$ cat src/rtl/instream.sv
// Stimulus player for one TIS node input column: streams up to DEPTH latched-length
// values through a wready/read handshake and reports position, completion and SEND time.
module instream #(
    parameter int DEPTH = 39,
    parameter int WIDTH = 11,
    parameter int CW    = 16
) (
    input  logic                         clk,
    input  logic                         rst,
    input  logic                         start,
    input  logic [5:0]                   length,
    input  logic [DEPTH-1:0][WIDTH-1:0]  data,
    input  logic                         read,
    output logic                         wready,
    output logic [WIDTH-1:0]             value,
    output logic [5:0]                   pos,
    output logic                         complete,
    output logic [CW-1:0]                cycles,
    output logic [1:0]                   dbg_state
);

    // Handshake: a value moves to the node on every rising edge where wready=1 and
    // read=1; wready only depends on state, never combinationally on read.
    typedef enum logic [1:0] {
        IDLE = 2'd0,
        SEND = 2'd1,
        DONE = 2'd2
    } state_t;

    localparam logic [5:0] DEPTH_L = 6'(DEPTH);

    state_t               state_q, state_d;
    logic [5:0]           len_q, len_d;
    logic [5:0]           pos_q, pos_d;
    logic [WIDTH-1:0]     value_q, value_d;
    logic                 wready_q, wready_d;
    logic                 complete_q, complete_d;
    logic [CW-1:0]        cycles_q, cycles_d;

    logic [5:0]           len_clip;
    logic [5:0]           pos_inc;
    logic [WIDTH-1:0]     next_val;

    always_comb begin
        state_d    = state_q;
        len_d      = len_q;
        pos_d      = pos_q;
        value_d    = value_q;
        wready_d   = wready_q;
        complete_d = complete_q;
        cycles_d   = cycles_q;

        len_clip = (length > DEPTH_L) ? DEPTH_L : length;
        pos_inc  = pos_q + 6'd1;
        // Guard the lookahead index; it only reaches DEPTH on the final transfer.
        next_val = (pos_inc < DEPTH_L) ? data[pos_inc] : '0;

        case (state_q)
            IDLE: begin
                if (start) begin
                    len_d = len_clip;
                    pos_d = 6'd0;
                    if (len_clip == 6'd0) begin
                        state_d    = DONE;
                        complete_d = 1'b1;
                    end else begin
                        state_d  = SEND;
                        wready_d = 1'b1;
                        value_d  = data[0];
                    end
                end
            end
            SEND: begin
                if (cycles_q != '1) begin
                    cycles_d = cycles_q + CW'(1);
                end
                if (read && wready_q) begin
                    pos_d = pos_inc;
                    if (pos_inc == len_q) begin
                        state_d    = DONE;
                        wready_d   = 1'b0;
                        value_d    = '0;
                        complete_d = 1'b1;
                    end else begin
                        value_d = next_val;
                    end
                end
            end
            DONE: begin
                state_d = DONE;
            end
            default: begin
                state_d = IDLE;
            end
        endcase
    end

    always_ff @(posedge clk or posedge rst) begin
        if (rst) begin
            state_q    <= IDLE;
            len_q      <= '0;
            pos_q      <= '0;
            value_q    <= '0;
            wready_q   <= 1'b0;
            complete_q <= 1'b0;
            cycles_q   <= '0;
        end else begin
            state_q    <= state_d;
            len_q      <= len_d;
            pos_q      <= pos_d;
            value_q    <= value_d;
            wready_q   <= wready_d;
            complete_q <= complete_d;
            cycles_q   <= cycles_d;
        end
    end

    assign wready    = wready_q;
    assign value     = value_q;
    assign pos       = pos_q;
    assign complete  = complete_q;
    assign cycles    = cycles_q;
    assign dbg_state = state_q;

endmodule

$ cat config.mk
export PLATFORM = ihp-sg13g2
export DESIGN_NAME = instream
export DESIGN_NICKNAME = d
export VERILOG_FILES = /design/src/rtl/instream.sv
export SDC_FILE = /design/constraint.sdc
export NUM_CORES = 1
export LEC_CHECK = 0
export BUFFER_PORTS_ARGS = -buffer_cell sg13g2_buf_2
export CORE_MARGIN = 20
export CORE_UTILIZATION = 35
export DETAILED_ROUTE_END_ITERATION = 7
export GPL_TIMING_DRIVEN = 0
export PLACE_DENSITY = 0.66
export REMOVE_ABC_BUFFERS = 1
export SKIP_CTS_REPAIR_TIMING = 1
export SLEW_MARGIN = 20
export SYNTH_ARGS = -nofsm -noshare
export SYNTH_HDL_FRONTEND = slang
export SYNTH_SLANG_ARGS = --single-unit
$ cat constraint.sdc
create_clock -name clk -period 1.8 [get_ports clk]
set_input_delay 0.09 -clock clk [delete_from_list [all_inputs] [get_ports clk]]
set_output_delay 0.09 -clock clk [all_outputs]
set_load 0.01 [all_outputs]
## After elaboration in Yosys (flattened, before gate mapping)

Cells that the tools add are included.

- Register bits after elaboration: 43
- Input port bits: 439
- Output and inout port bits: 37

- Add/sub/neg operators: 2
- $lt $le $gt $ge: 3
- Equal/unequal tests: 9
- Multiplexer cells: 27
- Reductions and logical operators: 11

Operator list:

| cell | count |
|---|---|
| $bmux 11 s6 | 1 |
| $mux 11 | 6 |
| $pmux 11 s2 | 1 |
| $mux 6 | 3 |
| $add 16x1->16 const B | 1 |
| $ne 16x16->1 const B | 1 |
| $pmux 6 s2 | 1 |
| $ne 2x2->1 const B | 5 |
| $reduce_and 5->1 | 2 |
| $mux 1 | 8 |
| $mux 2 | 4 |
| $lt 6x7->1 const B | 1 |
| $add 6x1->6 const B | 1 |
| $eq 6x6->1 | 1 |
| $gt 6x6->1 const B | 1 |
| $logic_not 6->1 | 1 |
| $lt 6x6->1 const B | 1 |
| $pmux 2 s3 | 1 |
| $reduce_and 3->1 | 2 |
| $pmux 1 s2 | 2 |
| $reduce_and 2->1 | 2 |
| $reduce_and 4->1 | 1 |
| $eq 2x1->1 const B | 1 |
| $eq 2x2->1 const B | 1 |
| 3 further kinds | 3 |

## Longest topological paths before layout

Gate-level depths: netlist of run 1.

- Depth after elaboration: 7
- Gate-level depth with buffers: 11
- Mapped depth without buffers: 7

## Worst setup path after synthesis of run 1

No wires, ideal clock.

- Path kind: register -> register
- From: register pos_q[0], in the netlist pos[0]
- To: register value_q[9], in the netlist value[9]
- Library setup time: 0.129 ns
- Arrival time: 1.264 ns
- Path slack: 0.408 ns
- Stages on the path, launching flop included: 12
- Buffers on the path: 4
- Period minus slack after synthesis: 1.392 ns
- Cells stage by stage: dfrbpq_1 buf_8 and3_2 buf_8 nand3_1 buf_4 xnor2_1 and3_1 buf_4 nor3_2 a221oi_1 o21ai_1

- Longest elaborated chain between the ends: 7
- Elaborated cells between the ends (all ways): 9
- Classes of those cells: add/sub: 1; order compare: 1; eq/ne: 1; mux: 6

Ends and longest elaborated chain:

| item | RTL line | text |
|---|---|---|
| from (decl) | 34 | `logic [5:0] pos_q, pos_d;` |
| from (signal assigned) | 110 | `pos_q <= pos_d;` |
| $add 6x1->6 * | 54 | `pos_inc = pos_q + 6'd1;` |
| $bmux 11 s6 | 56 | `next_val = (pos_inc < DEPTH_L) ? data[pos_inc] : '0;` |
| $mux 11 (not written as such) | 56 |  |
| $mux 11 | 56 |  |
| $mux 11 * | 79 | `if (pos_inc == len_q) begin` |
| $mux 11 * | 77 | `if (read && wready_q) begin` |
| $pmux 11 s2 * | 58 | `case (state_q)` |
| to (signal assigned) | 111 | `value_q <= value_d;` |
| to (decl) | 35 | `logic [WIDTH-1:0] value_q, value_d;` |

Every way passes the cells marked *; elsewhere a longest branch is shown, timed or not. The select of a mux whose other input is x is not followed.
A chain may end at the register's enable or synchronous reset.

## Final worst setup path of run 1

- From: register pos_q[1], in the netlist pos[1]
- To: register value_q[10], in the netlist value[10]

Same word-level chain as after synthesis.

==> results of run 1 <==
-- path summary, 6_finish.rpt --
path | end | slack [ns] | cells after the start
hold / removal | len_q[5]$_DFFE_PP0P_ | 0.11 | 3
max in group asynchronous | value[3]$_DFFE_PP0P_ | 1.09 | 4
hold reg to reg | cycles[10]$_DFFE_PP0P_ | 0.29 | 1
setup reg to reg | value[10]$_DFFE_PP0P_ | 0.05 | 12
setup / recovery | value[10]$_DFFE_PP0P_ | 0.05 | 12
min in group asynchronous | pos[5]$_DFFE_PP0P_ | 0.41 | 3
-- state kept, by name, indices dropped and copies added, names as in the netlist --
register	count
wready	1
pos	6
dbg_state	2
cycles	16
value	11
len_q	6
complete	1
-- power by group through the flow --
| stage | clock network, mW | logic (mW) | registers (mW) |
|---|---|---|---|
| global route | 0.706 | 6.48 | 1.96 |
| floorplan | 0 | 3.83 | 2.46 |
| detailed placement | 0 | 5.51 | 1.92 |
| finish | 0.658 | 6.05 | 1.94 |
| global placement | 0 | 4.87 | 2.49 |
| CTS | 0.658 | 5.53 | 1.91 |
-- cells by family after synthesis --
kind of cell           synth area share (%)
AND/OR/NAND/NOR                        23.4
AO/OA/AOI/OAI                          25.4
buffers and inverters                  7.87
multiplexers                           21.2
flip-flops                             19.1
XOR/XNOR                               3.03
-- final cells by class --
class / instances / area share, %
clock buffers: 9 / 1.30
clock inverters: 5 / 0.166
inverters: 21 / 0.731
multi-input cells: 685 / 49.2
flip-flops and latches: 43 / 12.9
repair buffers: 624 / 35.7
-- per-stage QoR --
stage                     area, um2  power, mW  setup TNS (ns)  instances  setup WS (ns)
after detailed placement      15400       7.43           -8.46       1342         -0.832
after global placement        14600       7.36          -81.44       1224          -4.54
after global routing          16400       9.15         -0.0381       1387        -0.0200
after CTS                     15700       8.10           -8.88       1356         -0.838
after floorplan               10300       6.29          -43.33        749          -2.58
final                         16400       8.64               0       1387         0.0499
-- placed cells by master, fill, tap and decap left out, drive strengths merged --
master,n
a21o,14
a21oi,71
a221oi,20
a22oi,48
and2,43
and3,6
buf,633
dfrbpq,43
inv,26
mux2,34
mux4,45
nand2,65
nand2b,44
nand3,28
nand3b,3
nand4,11
nor2,63
nor2b,17
nor3,17
nor4,1
o21ai,127
or2,5
xnor2,18
xor2,5
-- worst register-to-register path, stage delays in order (launching register included) --
cell	delay [ns]
sg13g2_dfrbpq_2	0.23
sg13g2_buf_8	0.10
sg13g2_buf_2	0.12
sg13g2_buf_4	0.15
sg13g2_buf_2	0.14
sg13g2_buf_2	0.14
sg13g2_and2_1	0.10
sg13g2_a21oi_1	0.03
sg13g2_o21ai_1	0.13
sg13g2_o21ai_1	0.09
sg13g2_a221oi_1	0.16
sg13g2_o21ai_1	0.11
sg13g2_a22oi_1	0.10
-- metal layers --
| metal | GRT usage [%] | up-vias | wire length, um |
|---|---|---|---|
| Metal5 | 0 | - | 23 |
| Metal2 | 34.0 | 4080 | 26200 |
| Metal1 | - | 4224 | - |
| Metal3 | 22.9 | 295 | 24000 |
| Metal4 | 0.195 | 2 | 2240 |
-- Yosys cell counts (all sizes together) (6+ instances only) --
library cell,count
o21ai,127
buf,80
a21oi,71
nand2,65
nor2,63
a22oi,48
mux4,45
nand2b,44
and2,43
dfrbpq,43
mux2,34
nand3,28
inv,21
a221oi,20
xnor2,18
nor2b,17
nor3,17
a21o,14
nand4,11
and3,6
==> reports/summary.log, run 1 <==
qor: setup_path.critical_path.n_buffers_inverters 5
qor: run.timing.max_cap.violations 0
qor: power.swShare 41.3%
qor: logic_synthesis.postSynthAreaPerCell 13.3 um2
qor: logic_synthesis.synth_top_cell_area_share 19.1%
qor: sta.fanout_violations 0
qor: sta.fmaxAchievable 571 MHz
qor: detailed_routing.postRouteAntennaNets 0
qor: detailed_routing.wire_per_inst 37.8 um
qor: floorplan.core_footprint 0.0308 mm2
qor: power.standby_leakage_power 993 nW
qor: setup_path.cpLargestDelayFamily buffers and inverters
qor: setup_path.start_kind flop
qor: power.p_clk_share 7.6%
qor: cells_and_area.filler_cells 1923
qor: logic_synthesis.synth_ff_type sg13g2_dfrbpq_1
qor: sta.worst_slew_margin_rel 86.4%
qor: grt.grt_antenna_before_repair 0
qor: setup_path.timing.critical_path.to_type flop
qor: clock_network.cts_root_buffer sg13g2_buf_8
qor: placement.globalplace.congestion 0.656
qor: logic_synthesis.synthesis.instances 829
qor: setup_path.worst_path_max_delay_cell sg13g2_dfrbpq_2
qor: power.power.density 528 mW/mm2
qor: logic_synthesis.yosys_register_bits 43
qor: cells_and_area.layout-area-overhead-vs-synth 48.7%
qor: cells_and_area.drive_gt1_share 40.7%
qor: detailed_routing.num_vias 8601
qor: cells_and_area.fin_util 53.2%
qor: cells_and_area.regArea 0.00211 mm2
qor: setup_path.data_arrival_time_of_the_worst_path 1.79 ns
qor: cells_and_area.design.final.nets 1823
qor: logic_synthesis.ys_top_cells_by_area sg13g2_dfrbpq_1 19%, sg13g2_mux4_1 16%, sg13g2_o21ai_1 10%, sg13g2_a21oi_1 5.7%, sg13g2_mux2_1 5.6%
qor: detailed_routing.avgViaCountPerCell 6.20
qor: grt.grt_start_max_net_pins 9
qor: sta.tightestPinTransition 0.341 ns
qor: power.power_frac_comb 70.0%
qor: clock_network.cts-buffers-inserted 9
qor: power.netSwitchingPower 3.57 mW
qor: floorplan.start_util 35.8%
qor: setup_path.crit_fanout 8
qor: detailed_routing.drtIter0Drc 506
qor: power.power.sequential.fraction 22.4%
qor: sta.final.min_clock_period 1.75 ns
qor: logic_synthesis.synth-warning-count 1
qor: grt.grt_first_pass_wirelength 72.6 mm
qor: sta.post_route_fraction_of_the_period_consumed_by_the_critical_path 97.2%
qor: power.vdd_ir_drop_max 0.00871 V
qor: logic_synthesis.yosysSeqAreaShare 19.1%
qor: setup_path.crit_path_cell_trace buf_8 > buf_2 > buf_4 > buf_2 > buf_2 > and2_1 > a21oi_1 > o21ai_1 > o21ai_1 > a221oi_1 > o21ai_1 > a22oi_1
qor: clock_network.cts_tree done
qor: logic_synthesis.synth.cell_area 0.0110 mm2
qor: floorplan.die_extent_in_x 217 um
qor: power.internal_power 5.07 mW
qor: clock_network.numClockSinks 43
qor: floorplan.pin_count 476
qor: setup_path.startpoint_to_endpoint_class_of_the_critical_path flop to flop
qor: clock_network.cts.reportedPaths.clkPinSlew 0.03 ns
qor: floorplan.dieHeight 217 um
qor: sta.timing.final.setup_violations 0
qor: setup_path.r2r-start pos[1]$_DFFE_PP0P_
qor: grt.grt.overflow.total 0
qor: cells_and_area.num_antenna_cells 0
qor: hold_path.holdCritPathClass input port to flop
qor: setup_path.timing.critical_path.slowest_cell_delay 0.23 ns
qor: placement.half_perimeter_wire_length_after_placement 45.3 mm
qor: floorplan.die-area 0.0473 mm2
qor: sta.finalHoldViolCount 0
qor: clock_network.clock_tree.htree_level_count 3
qor: placement.count_of_buffers_from_port_buffering 475
qor: grt.grt_use_total 14.0%
qor: setup_path.critPathLaunch pos[1]$_DFFE_PP0P_
qor: detailed_routing.drcViolationCount 0
qor: sta.finClkSkew 0.00740 ns
qor: detailed_routing.firstDrtPassIters 5
qor: detailed_routing.totalWireLength 52.4 mm
qor: grt.number_of_global_route_vias_before_repair 8753
qor: hold_path.holdCritStartpoint length[5]
qor: logic_synthesis.yosysTopAreaCell sg13g2_dfrbpq_1
qor: clock_network.cts-root-to-sink-buffers 2
qor: clock_network.worst_skew_pair.late_latency 0.18 ns
qor: sta.final.hold.worst_slack 0.113 ns
qor: logic_synthesis.yosysUniqueCellTypes 31
qor: floorplan.fp-row-count 46
qor: cells_and_area.multi_input_gate_area 0.00806 mm2
qor: setup_path.required 1.84 ns
qor: run_status.outcome finished, final reports clean
qor: floorplan.number_of_tap_cells_inserted 0
qor: sta.maxSlewViolCount 0
No activity file was read; power rests on OpenSTA's default activity.
==> run 2, diff against run 1 <==
--- a/config.mk
+++ b/config.mk
@@ -5,12 +5,13 @@
 export SDC_FILE = /design/constraint.sdc
 export NUM_CORES = 1
 export LEC_CHECK = 0
+export ABC_AREA = 1
 export BUFFER_PORTS_ARGS = -buffer_cell sg13g2_buf_2
 export CORE_MARGIN = 20
 export CORE_UTILIZATION = 35
 export DETAILED_ROUTE_END_ITERATION = 7
 export GPL_TIMING_DRIVEN = 0
-export PLACE_DENSITY = 0.66
+export PLACE_DENSITY = 0.7
 export REMOVE_ABC_BUFFERS = 1
 export SKIP_CTS_REPAIR_TIMING = 1
 export SLEW_MARGIN = 20
==> run 2 against run 1 <==
The run now ends with negative setup slack unresolved; largest cell class unchanged; fmax is 4.1% lower; sequential share of layout area is 0.52 points higher; critical path type unchanged; clock power is 0.8% lower; critical endpoint is now value[5]$_DFFE_PP0P_; power is 6.8% higher.
==> reports/summary.log, run 2 <==
qor: run_status.outcome finished, violations left [was finished, final reports clean]
qor: run_status.violated_checks negative setup slack
qor: detailed_routing.wl_metal3 24.4 mm [was 24.0 mm]
qor: detailed_routing.totalWireLength 53.6 mm [was 52.4 mm]
qor: power.power.density 586 mW/mm2 [was 528 mW/mm2]
qor: sta.finClkSkew 0.00681 ns [was 0.00740 ns]
qor: logic_synthesis.synth_ff_type sg13g2_dfrbpq_1 [unchanged]
qor: sta.rsz0062_at_grt true
qor: logic_synthesis.synth_top_cell_area_share 22.4% [was 19.1%]
qor: hold_path.worst_hold_path.endpoint len_q[3]$_DFFE_PP0P_ [was len_q[5]$_DFFE_PP0P_]
qor: setup_path.worst_path_max_delay_cell sg13g2_dfrbpq_2 [unchanged]
qor: power.standby_leakage_power 738 nW [was 993 nW]
qor: detailed_routing.wl_metal4 3.56 mm [was 2.24 mm]
qor: setup_path.timing.critical_path.slowest_cell_delay 0.23 ns [about the same]
qor: logic_synthesis.synth_most_common_cell sg13g2_nand2_1 [was sg13g2_o21ai_1]
qor: grt.grt_first_pass_wirelength 72.2 mm [was 72.6 mm]
qor: cells_and_area.design.final.nets 1916 [was 1823]
qor: setup_path.startpoint_to_endpoint_class_of_the_critical_path flop to flop [unchanged]
qor: logic_synthesis.synth.cell_area 0.00941 mm2 [was 0.0110 mm2]
qor: logic_synthesis.ys_top_cells_by_area sg13g2_dfrbpq_1 22%, sg13g2_nand2_1 20%, sg13g2_a22oi_1 12%, sg13g2_nand3_1 8.6%, sg13g2_nand4_1 6.5% [was sg13g2_dfrbpq_1 19%, sg13g2_mux4_1 16%, sg13g2_o21ai_1 10%, sg13g2_a21oi_1 5.7%, sg13g2_mux2_1 5.6%]
qor: placement.half_perimeter_wire_length_after_placement 46.1 mm [was 45.3 mm]
qor: power.vdd_ir_drop_max 0.0135 V [was 0.00871 V]
qor: hold_path.holdCritStartpoint length[3] [was length[5]]
qor: floorplan.start_util 36.2% [was 35.8%]
qor: sta.maxSlewViolCount 0 [unchanged]
qor: hold_path.hold_crit_depth 3 [unchanged]
qor: placement.count_of_buffers_from_port_buffering 475 [unchanged]
qor: cells_and_area.layout_commonest_cell sg13g2_buf_2 [unchanged]
qor: setup_path.required 1.86 ns [was 1.84 ns]
qor: logic_synthesis.postSynthAreaPerCell 10.7 um2 [was 13.3 um2]
qor: logic_synthesis.synth-warning-count 1 [unchanged]
qor: cells_and_area.layout-area-overhead-vs-synth 67.6% [was 48.7%]
qor: cells_and_area.num_antenna_cells 0 [unchanged]
qor: logic_synthesis.synthesis.instances 882 [was 829]
qor: logic_synthesis.yosysSeqAreaShare 22.4% [was 19.1%]
qor: logic_synthesis.synth_commonest_cells 256 x sg13g2_nand2_1, 106 x sg13g2_a22oi_1, 89 x sg13g2_nand3_1 [was 127 x sg13g2_o21ai_1, 69 x sg13g2_a21oi_1, 65 x sg13g2_nand2_1]
qor: logic_synthesis.yosys.area_share.simple 44.8% [was 23.4%]
qor: sta.post_route_fraction_of_the_period_consumed_by_the_critical_path 101% [was 97.2%]
qor: hold_path.holdCritPathClass input port to flop [unchanged]
qor: clock_network.cts-buffers-inserted 9 [unchanged]
qor: setup_path.crit_path_cell_trace nand2_2 > buf_1 > nor2_2 > nand3_1 > xor2_1 > buf_8 > xnor2_1 > nand3_1 > nand2_2 > buf_2 > nor2_2 > buf_8 > nand2_2 > nand2_2 [was buf_8 > buf_2 > buf_4 > buf_2 > buf_2 > and2_1 > a21oi_1 > o21ai_1 > o21ai_1 > a221oi_1 > o21ai_1 > a22oi_1]
qor: cells_and_area.filler_cells 1562 [was 1923]
qor: detailed_routing.route.layer.metal2.wl 25.6 mm [was 26.2 mm]
qor: clock_network.clock_tree.htree_level_count 3 [unchanged]
qor: detailed_routing.drtIter0Drc 678 [was 506]
qor: sta.finalHoldViolCount 0 [unchanged]
qor: setup_path.cpLargestDelayFamily simple AND/OR/NAND/NOR gates [was buffers and inverters]
qor: run.timing.max_cap.violations 0 [unchanged]
qor: clock_network.cts_root_buffer sg13g2_buf_8 [unchanged]
qor: detailed_routing.drcViolationCount 0 [unchanged]
qor: sta.timing.final.setup_violations 7 [was 0]
qor: detailed_routing.firstDrtPassIters 4 [was 5]
qor: sta.worst_slew_margin_rel 89.2% [was 86.4%]
qor: floorplan.die-area 0.0416 mm2 [was 0.0473 mm2]
qor: logic_synthesis.yosys_register_bits 43 [unchanged]
qor: cells_and_area.fin_util 60.6% [was 53.2%]
qor: cells_and_area.final_cell_mix 501 x sg13g2_buf_2, 229 x sg13g2_nand2_1, 107 x sg13g2_buf_1 [was 504 x sg13g2_buf_2, 127 x sg13g2_o21ai_1, 85 x sg13g2_buf_1]
qor: sta.worst_slack -0.0256 ns [was 0.0499 ns]
qor: clock_network.cts_tree done [unchanged]
qor: setup_path.critical_path.n_buffers_inverters 4 [was 5]
qor: floorplan.core_footprint 0.0260 mm2 [was 0.0308 mm2]
qor: placement.globalplace.congestion 0.700 [was 0.656]
qor: clock_network.numClockSinks 43 [unchanged]
qor: clock_network.worst_skew_pair.late_latency 0.18 ns [about the same]
qor: detailed_routing.maxUsedRoutingLayer Metal5 [unchanged]
qor: setup_path.critPathLaunch pos[0]$_DFFE_PP0P_ [was pos[1]$_DFFE_PP0P_]
qor: grt.grt_start_max_net_pins 9 [unchanged]
qor: floorplan.number_of_tap_cells_inserted 0 [unchanged]
qor: logic_synthesis.post_synth_xor_area_fraction 2.32% [was 3.03%]
qor: grt.grt_use_total 16.1% [was 14.0%]
qor: logic_synthesis.yosysTopAreaCell sg13g2_dfrbpq_1 [unchanged]
qor: floorplan.die_extent_in_x 204 um [was 217 um]
qor: cells_and_area.largest_register_ff_count 16 [unchanged]
qor: floorplan.fp-row-count 42 [was 46]
qor: clock_network.cts.reportedPaths.clkPinSlew 0.03 ns [about the same]
qor: grt.number_of_global_route_vias_before_repair 8588 [was 8753]
qor: setup_path.crit_fanout 8 [unchanged]
qor: sta.fanout_violations 0 [unchanged]
qor: floorplan.pin_count 476 [unchanged]
qor: logic_synthesis.yosys-mux-area-fraction 0% [was 21.2%]
qor: sta.final.min_clock_period 1.83 ns [was 1.75 ns]
qor: logic_synthesis.synth_comb_area_leader simple AND/OR/NAND/NOR gates [was compound AO/OA/AOI/OAI gates]
qor: setup_path.start_kind flop [unchanged]
qor: detailed_routing.num_vias 9102 [was 8601]
qor: detailed_routing.postRouteAntennaNets 0 [unchanged]
qor: setup_path.timing.critical_path.to_type flop [unchanged]
qor: setup_path.worstReg2RegEnd value[5]$_DFFE_PP0P_ [was value[10]$_DFFE_PP0P_]
qor: detailed_routing.avgViaCountPerCell 6.15 [was 6.20]
qor: clock_network.cts-root-to-sink-buffers 2 [unchanged]
qor: grt.grt.overflow.total 0 [unchanged]
qor: setup_path.data_arrival_time_of_the_worst_path 1.88 ns [was 1.79 ns]
qor: detailed_routing.wire_per_inst 36.2 um [was 37.8 um]
qor: sta.tightestPinTransition 0.272 ns [was 0.341 ns]
qor: sta.tns -0.129 ns [was 0 ns]
qor: logic_synthesis.yosysUniqueCellTypes 27 [was 31]
qor: floorplan.dieHeight 204 um [was 217 um]
qor: sta.fmaxAchievable 548 MHz [was 571 MHz]
qor: grt.grt_antenna_before_repair 0 [unchanged]
qor: setup_path.reg2reg_setup_slack -0.03 ns [was 0.05 ns]
qor: setup_path.r2r_cells 14 [was 12]
qor: setup_path.timing.critical_path.mode_cell sg13g2_nand2_2
qor: setup_path.r2r-start pos[0]$_DFFE_PP0P_ [was pos[1]$_DFFE_PP0P_]
qor: cells_and_area.drive_gt1_share 41.6% [was 40.7%]
qor: logic_synthesis.synthesized_area_fraction_occupied_by_ao_oa_aoi_and_oai_cells 22.7% [was 25.4%]
[run 2: changes by cell type in the layout (fill, tap and decap cells not counted), sizes merged, moves of 40 or more]
cell	change
a22oi	+58
and2	-40
mux4	-45
nand2	+194
nand3	+61
nand4	+45
o21ai	-64
[run 2: logic make-up after synthesis]
logic type	after synthesis
buf+inv	107
simple gates	505
flops	43
compound gates	212
xor+xnor	15
[run 2: worst max path at each step]
stage	depth (start not counted)	end	slack [ns]
after floorplan	13	value[0]$_DFFE_PP0P_	-1.89
after global placement	11	value[5]$_DFFE_PP0P_	-4.75
after detailed placement	24	value[0]$_DFFE_PP0P_	-1.86
after CTS	24	value[0]$_DFFE_PP0P_	-1.88
after global routing	14	value[5]$_DFFE_PP0P_	-0.13
final	14	value[5]$_DFFE_PP0P_	-0.03
[run 2: power by group]
part           internal, mW  switching, mW  total [mW]
clock network         0.376          0.277       0.653
logic                  2.82           3.83        6.65
registers              1.75          0.173        1.93
[run 2: stage by stage]
stage / area (um2) / hold slack (ns) / setup slack (ns) / total power [mW] / cells
floorplan: 8910 / 0.189 / -1.89 / 4.98 / 819
global placement: 13200 / 0.266 / -4.75 / 6.31 / 1294
detailed placement: 14000 / 0.270 / -1.86 / 7.06 / 1399
CTS: 14200 / 0.0803 / -1.88 / 7.72 / 1413
global route: 15800 / 0.0863 / -0.130 / 9.81 / 1480
finish: 15800 / 0.0943 / -0.0256 / 9.23 / 1480
[run 2: cell type report]
class / count / area, um2 / share of cell area (%)
Multi-Input combinational cell: 732 / 6740 / 42.7
Timing Repair Buffer: 647 / 6340 / 40.2
Sequential cell: 43 / 2110 / 13.4
Inverter: 44 / 327 / 2.07
Clock buffer: 9 / 212 / 1.35
Clock inverter: 5 / 27.2 / 0.173
[run 2: routing by layer]
| metal | up-vias | GRT usage [%] |
|---|---|---|
| Metal4 | 6 | 0.921 |
| Metal3 | 475 | 26.2 |
| Metal5 | - | 0 |
| Metal2 | 4269 | 38.6 |
| Metal1 | 4352 | - |
[run 2: worst register-to-register path: stages, from the launching register on]
cell	delay, ns
sg13g2_dfrbpq_2	0.23
sg13g2_nand2_2	0.11
sg13g2_buf_1	0.10
sg13g2_nor2_2	0.14
sg13g2_nand3_1	0.18
sg13g2_xor2_1	0.17
sg13g2_buf_8	0.13
sg13g2_xnor2_1	0.09
sg13g2_nand3_1	0.16
sg13g2_nand2_2	0.09
sg13g2_buf_2	0.10
sg13g2_nor2_2	0.04
sg13g2_buf_8	0.09
sg13g2_nand2_2	0.04
sg13g2_nand2_2	0.04
==> run 3, diff against run 2 <==
--- a/config.mk
+++ b/config.mk
@@ -5,13 +5,13 @@
 export SDC_FILE = /design/constraint.sdc
 export NUM_CORES = 1
 export LEC_CHECK = 0
-export ABC_AREA = 1
 export BUFFER_PORTS_ARGS = -buffer_cell sg13g2_buf_2
 export CORE_MARGIN = 20
 export CORE_UTILIZATION = 35
 export DETAILED_ROUTE_END_ITERATION = 7
 export GPL_TIMING_DRIVEN = 0
-export PLACE_DENSITY = 0.7
+export PLACE_DENSITY = 0.66
+export RECOVER_POWER = 50
 export REMOVE_ABC_BUFFERS = 1
 export SKIP_CTS_REPAIR_TIMING = 1
 export SLEW_MARGIN = 20
==> run 3 against run 2 <==
The run now ends clean; via count down 5.5%; cell count fell by 6.3%; power decreased by 7.0%; routed wire length fell by 2.3%; die area increased by 14%; cell area rose by 3.5%; setup slack gained 0.066 ns; clock skew up 0.00081 ns; utilization shrank 7.7 points; first-iteration DRC count shrank 25%; count of clock-buffer cells in the layout is the same; largest cell class unchanged; sequential cell count unchanged.
==> reports/summary.log, run 3 (synthesis results as in run 1) <==
qor: grt.grt_antenna_before_repair 0 [unchanged]
qor: clock_network.cts_root_buffer sg13g2_buf_8 [unchanged]
qor: setup_path.worst_path_max_delay_cell sg13g2_dfrbpq_2 [unchanged]
qor: sta.tns 0 ns [was -0.129 ns]
qor: power.power.sequential.fraction 22.5% [was 20.9%]
qor: sta.post_route_fraction_of_the_period_consumed_by_the_critical_path 97.8% [was 101%]
qor: detailed_routing.firstDrtPassIters 5 [was 4]
qor: floorplan.core_footprint 0.0308 mm2 [was 0.0260 mm2]
qor: sta.fanout_violations 0 [unchanged]
qor: clock_network.cts.reportedPaths.clkPinSlew 0.03 ns [about the same]
qor: power.power_frac_comb 69.8% [was 72.0%]
qor: cells_and_area.layout_commonest_cell sg13g2_buf_2 [unchanged]
qor: clock_network.worst_skew_pair.late_latency 0.18 ns [about the same]
qor: setup_path.start_kind flop [unchanged]
qor: placement.half_perimeter_wire_length_after_placement 45.3 mm [was 46.1 mm]
qor: floorplan.number_of_tap_cells_inserted 0 [unchanged]
qor: sta.timing.final.setup_violations 0 [was 7]
qor: floorplan.fp-row-count 46 [was 42]
qor: cells_and_area.drive_gt1_share 38.4% [was 41.6%]
qor: sta.maxSlewViolCount 0 [unchanged]
qor: floorplan.dieHeight 217 um [was 204 um]
qor: detailed_routing.drtIter0Drc 511 [was 678]
qor: grt.grt_use_total 14.0% [was 16.1%]
qor: cells_and_area.filler_cells 1941 [was 1562]
qor: cells_and_area.num_antenna_cells 0 [unchanged]
qor: grt.grt.overflow.total 0 [unchanged]
qor: placement.numPlacedInstances 1342 [was 1399]
qor: detailed_routing.num_vias 8605 [was 9102]
qor: placement.placed_area 0.0154 mm2 [was 0.0140 mm2]
qor: detailed_routing.avgViaCountPerCell 6.20 [was 6.15]
qor: power.internal_power 5.03 mW [was 4.95 mW]
qor: detailed_routing.wl_metal4 2.05 mm [was 3.56 mm]
qor: run.timing.max_cap.violations 0 [unchanged]
qor: power.swShare 41.4% [was 46.3%]
qor: detailed_routing.totalWireLength 52.4 mm [was 53.6 mm]
qor: power.p_clk_share 7.6% [was 7.1%]
qor: floorplan.start_util 35.8% [was 36.2%]
qor: sta.tightestPinTransition 0.340 ns [was 0.272 ns]
qor: setup_path.cpLargestDelayFamily buffers and inverters [was simple AND/OR/NAND/NOR gates]
qor: floorplan.pin_count 476 [unchanged]
qor: floorplan.die_extent_in_x 217 um [was 204 um]
qor: floorplan.die-area 0.0473 mm2 [was 0.0416 mm2]
qor: setup_path.crit_path_cell_trace buf_8 > buf_2 > buf_4 > buf_2 > buf_2 > and2_1 > a21oi_1 > o21ai_1 > o21ai_1 > a221oi_1 > o21ai_1 > a22oi_1 [was nand2_2 > buf_1 > nor2_2 > nand3_1 > xor2_1 > buf_8 > xnor2_1 > nand3_1 > nand2_2 > buf_2 > nor2_2 > buf_8 > nand2_2 > nand2_2]
qor: sta.final.min_clock_period 1.76 ns [was 1.83 ns]
qor: detailed_routing.route.layer.metal2.wl 26.4 mm [was 25.6 mm]
qor: cells_and_area.largest_register_ff_count 16 [unchanged]
qor: detailed_routing.wl_metal3 23.9 mm [was 24.4 mm]
qor: sta.worst_slew_margin_rel 86.4% [was 89.2%]
qor: setup_path.crit_fanout 8 [unchanged]
qor: power.standby_leakage_power 992 nW [was 738 nW]
qor: cells_and_area.fin_util 53.0% [was 60.6%]
qor: hold_path.holdCritPathClass input port to flop [unchanged]
qor: cells_and_area.layout-area-overhead-vs-synth 48.1% [was 67.6%]
qor: setup_path.startpoint_to_endpoint_class_of_the_critical_path flop to flop [unchanged]
qor: power.vdd_ir_drop_max 0.00666 V [was 0.0135 V]
qor: cells_and_area.postLayoutCellArea 0.0163 mm2 [was 0.0158 mm2]
qor: setup_path.critical_path.n_buffers_inverters 5 [was 4]
qor: setup_path.timing.critical_path.slowest_cell_delay 0.23 ns [about the same]
qor: grt.number_of_global_route_vias_before_repair 8753 [was 8588]
qor: placement.count_of_buffers_from_port_buffering 475 [unchanged]
qor: clock_network.numClockSinks 43 [unchanged]
qor: clock_network.clock_tree.htree_level_count 3 [unchanged]
qor: detailed_routing.wire_per_inst 37.8 um [was 36.2 um]
qor: sta.finalHoldViolCount 0 [unchanged]
qor: sta.finClkSkew 0.00762 ns [was 0.00681 ns]
qor: clock_network.cts-root-to-sink-buffers 2 [unchanged]
qor: grt.grt_first_pass_wirelength 72.6 mm [was 72.2 mm]
qor: cells_and_area.final_cell_mix 471 x sg13g2_buf_2, 127 x sg13g2_o21ai_1, 118 x sg13g2_buf_1 [was 501 x sg13g2_buf_2, 229 x sg13g2_nand2_1, 107 x sg13g2_buf_1]
qor: sta.fmaxAchievable 568 MHz [was 548 MHz]
qor: setup_path.data_arrival_time_of_the_worst_path 1.80 ns [was 1.88 ns]
qor: run_status.outcome finished, final reports clean [was finished, violations left]
qor: detailed_routing.drcViolationCount 0 [unchanged]
qor: grt.grt_start_max_net_pins 9 [unchanged]
qor: placement.globalplace.congestion 0.656 [was 0.700]
qor: power.power.density 526 mW/mm2 [was 586 mW/mm2]
qor: cells_and_area.design.final.nets 1823 [was 1916]
qor: power.netSwitchingPower 3.56 mW [was 4.28 mW]
qor: cells_and_area.layout.cells.non_filler 1387 [was 1480]
qor: detailed_routing.postRouteAntennaNets 0 [unchanged]
qor: setup_path.timing.critical_path.to_type flop [unchanged]
qor: clock_network.cts-buffers-inserted 9 [unchanged]
qor: setup_path.required 1.84 ns [was 1.86 ns]
qor: clock_network.cts_tree done [unchanged]
[run 3: changes by cell type in the layout (fill, tap and decap cells not counted), moves of 36 or more]
cell,previous run,this run
sg13g2_nand2_1,229,63
sg13g2_nand2b_1,7,43
sg13g2_nand4_1,56,11
sg13g2_nor2_1,25,61
sg13g2_o21ai_1,63,127
sg13g2_and2_1,3,42
sg13g2_nand3_1,89,28
sg13g2_a22oi_1,106,48
sg13g2_mux4_1,0,45
[run 3: area by class of cell]
| type | instances | area [um2] | area share (%) |
|---|---|---|---|
| clock buffers | 9 | 212 | 1.30 |
| clock inverters | 5 | 27.2 | 0.167 |
| inverters | 21 | 120 | 0.734 |
| multi-input cells | 685 | 8060 | 49.4 |
| flip-flops and latches | 43 | 2110 | 12.9 |
| repair buffers | 624 | 5780 | 35.4 |
[run 3: metal layers]
metal | global-route usage [%] | vias up | share of wire [%]
Metal5 | 0 | - | 0.084
Metal4 | 0.195 | 4 | 3.9
Metal3 | 22.9 | 303 | 46
Metal2 | 34.0 | 4074 | 50
Metal1 | - | 4224 | -
[run 3: worst min-delay path, cell delays in order]
cell and delay (ns):
sg13g2_buf_2 0.08, sg13g2_nand2_1 0.04, sg13g2_o21ai_1 0.04
[run 3: power by group through the flow]
stage | Combinational, mW | Sequential [mW] | Clock [mW]
after floorplan | 3.83 | 2.46 | 0
after global placement | 4.87 | 2.49 | 0
after detailed placement | 5.51 | 1.92 | 0
after CTS | 5.53 | 1.91 | 0.658
after global routing | 6.44 | 1.96 | 0.706
final | 6.00 | 1.93 | 0.656
[run 3: worst paths after layout]
path                                           to                   start  depth (start not counted)  slack [ns]
hold reg to reg            cycles[10]$_DFFE_PP0P_  cycles[10]$_DFFE_PP0P_                          1        0.29
setup reg to reg            value[10]$_DFFE_PP0P_      pos[1]$_DFFE_PP0P_                         12        0.04
setup / recovery            value[10]$_DFFE_PP0P_      pos[1]$_DFFE_PP0P_                         12        0.04
hold / removal               len_q[5]$_DFFE_PP0P_               length[5]                          3        0.11
min in group asynchronous    len_q[2]$_DFFE_PP0P_                     rst                          3        0.39
max in group asynchronous    len_q[3]$_DFFE_PP0P_                     rst                          4        1.10
[run 3: per-stage QoR]
step	hold slack (ns)	total power, mW	setup slack, ns
5_1_grt	0.0964	9.11	-0.0200
3_3_place_gp	0.277	7.36	-4.54
6_report	0.114	8.59	0.0402
2_1_floorplan	0.186	6.29	-2.58
3_5_place_dp	0.283	7.43	-0.832
4_1_cts	0.104	8.10	-0.838
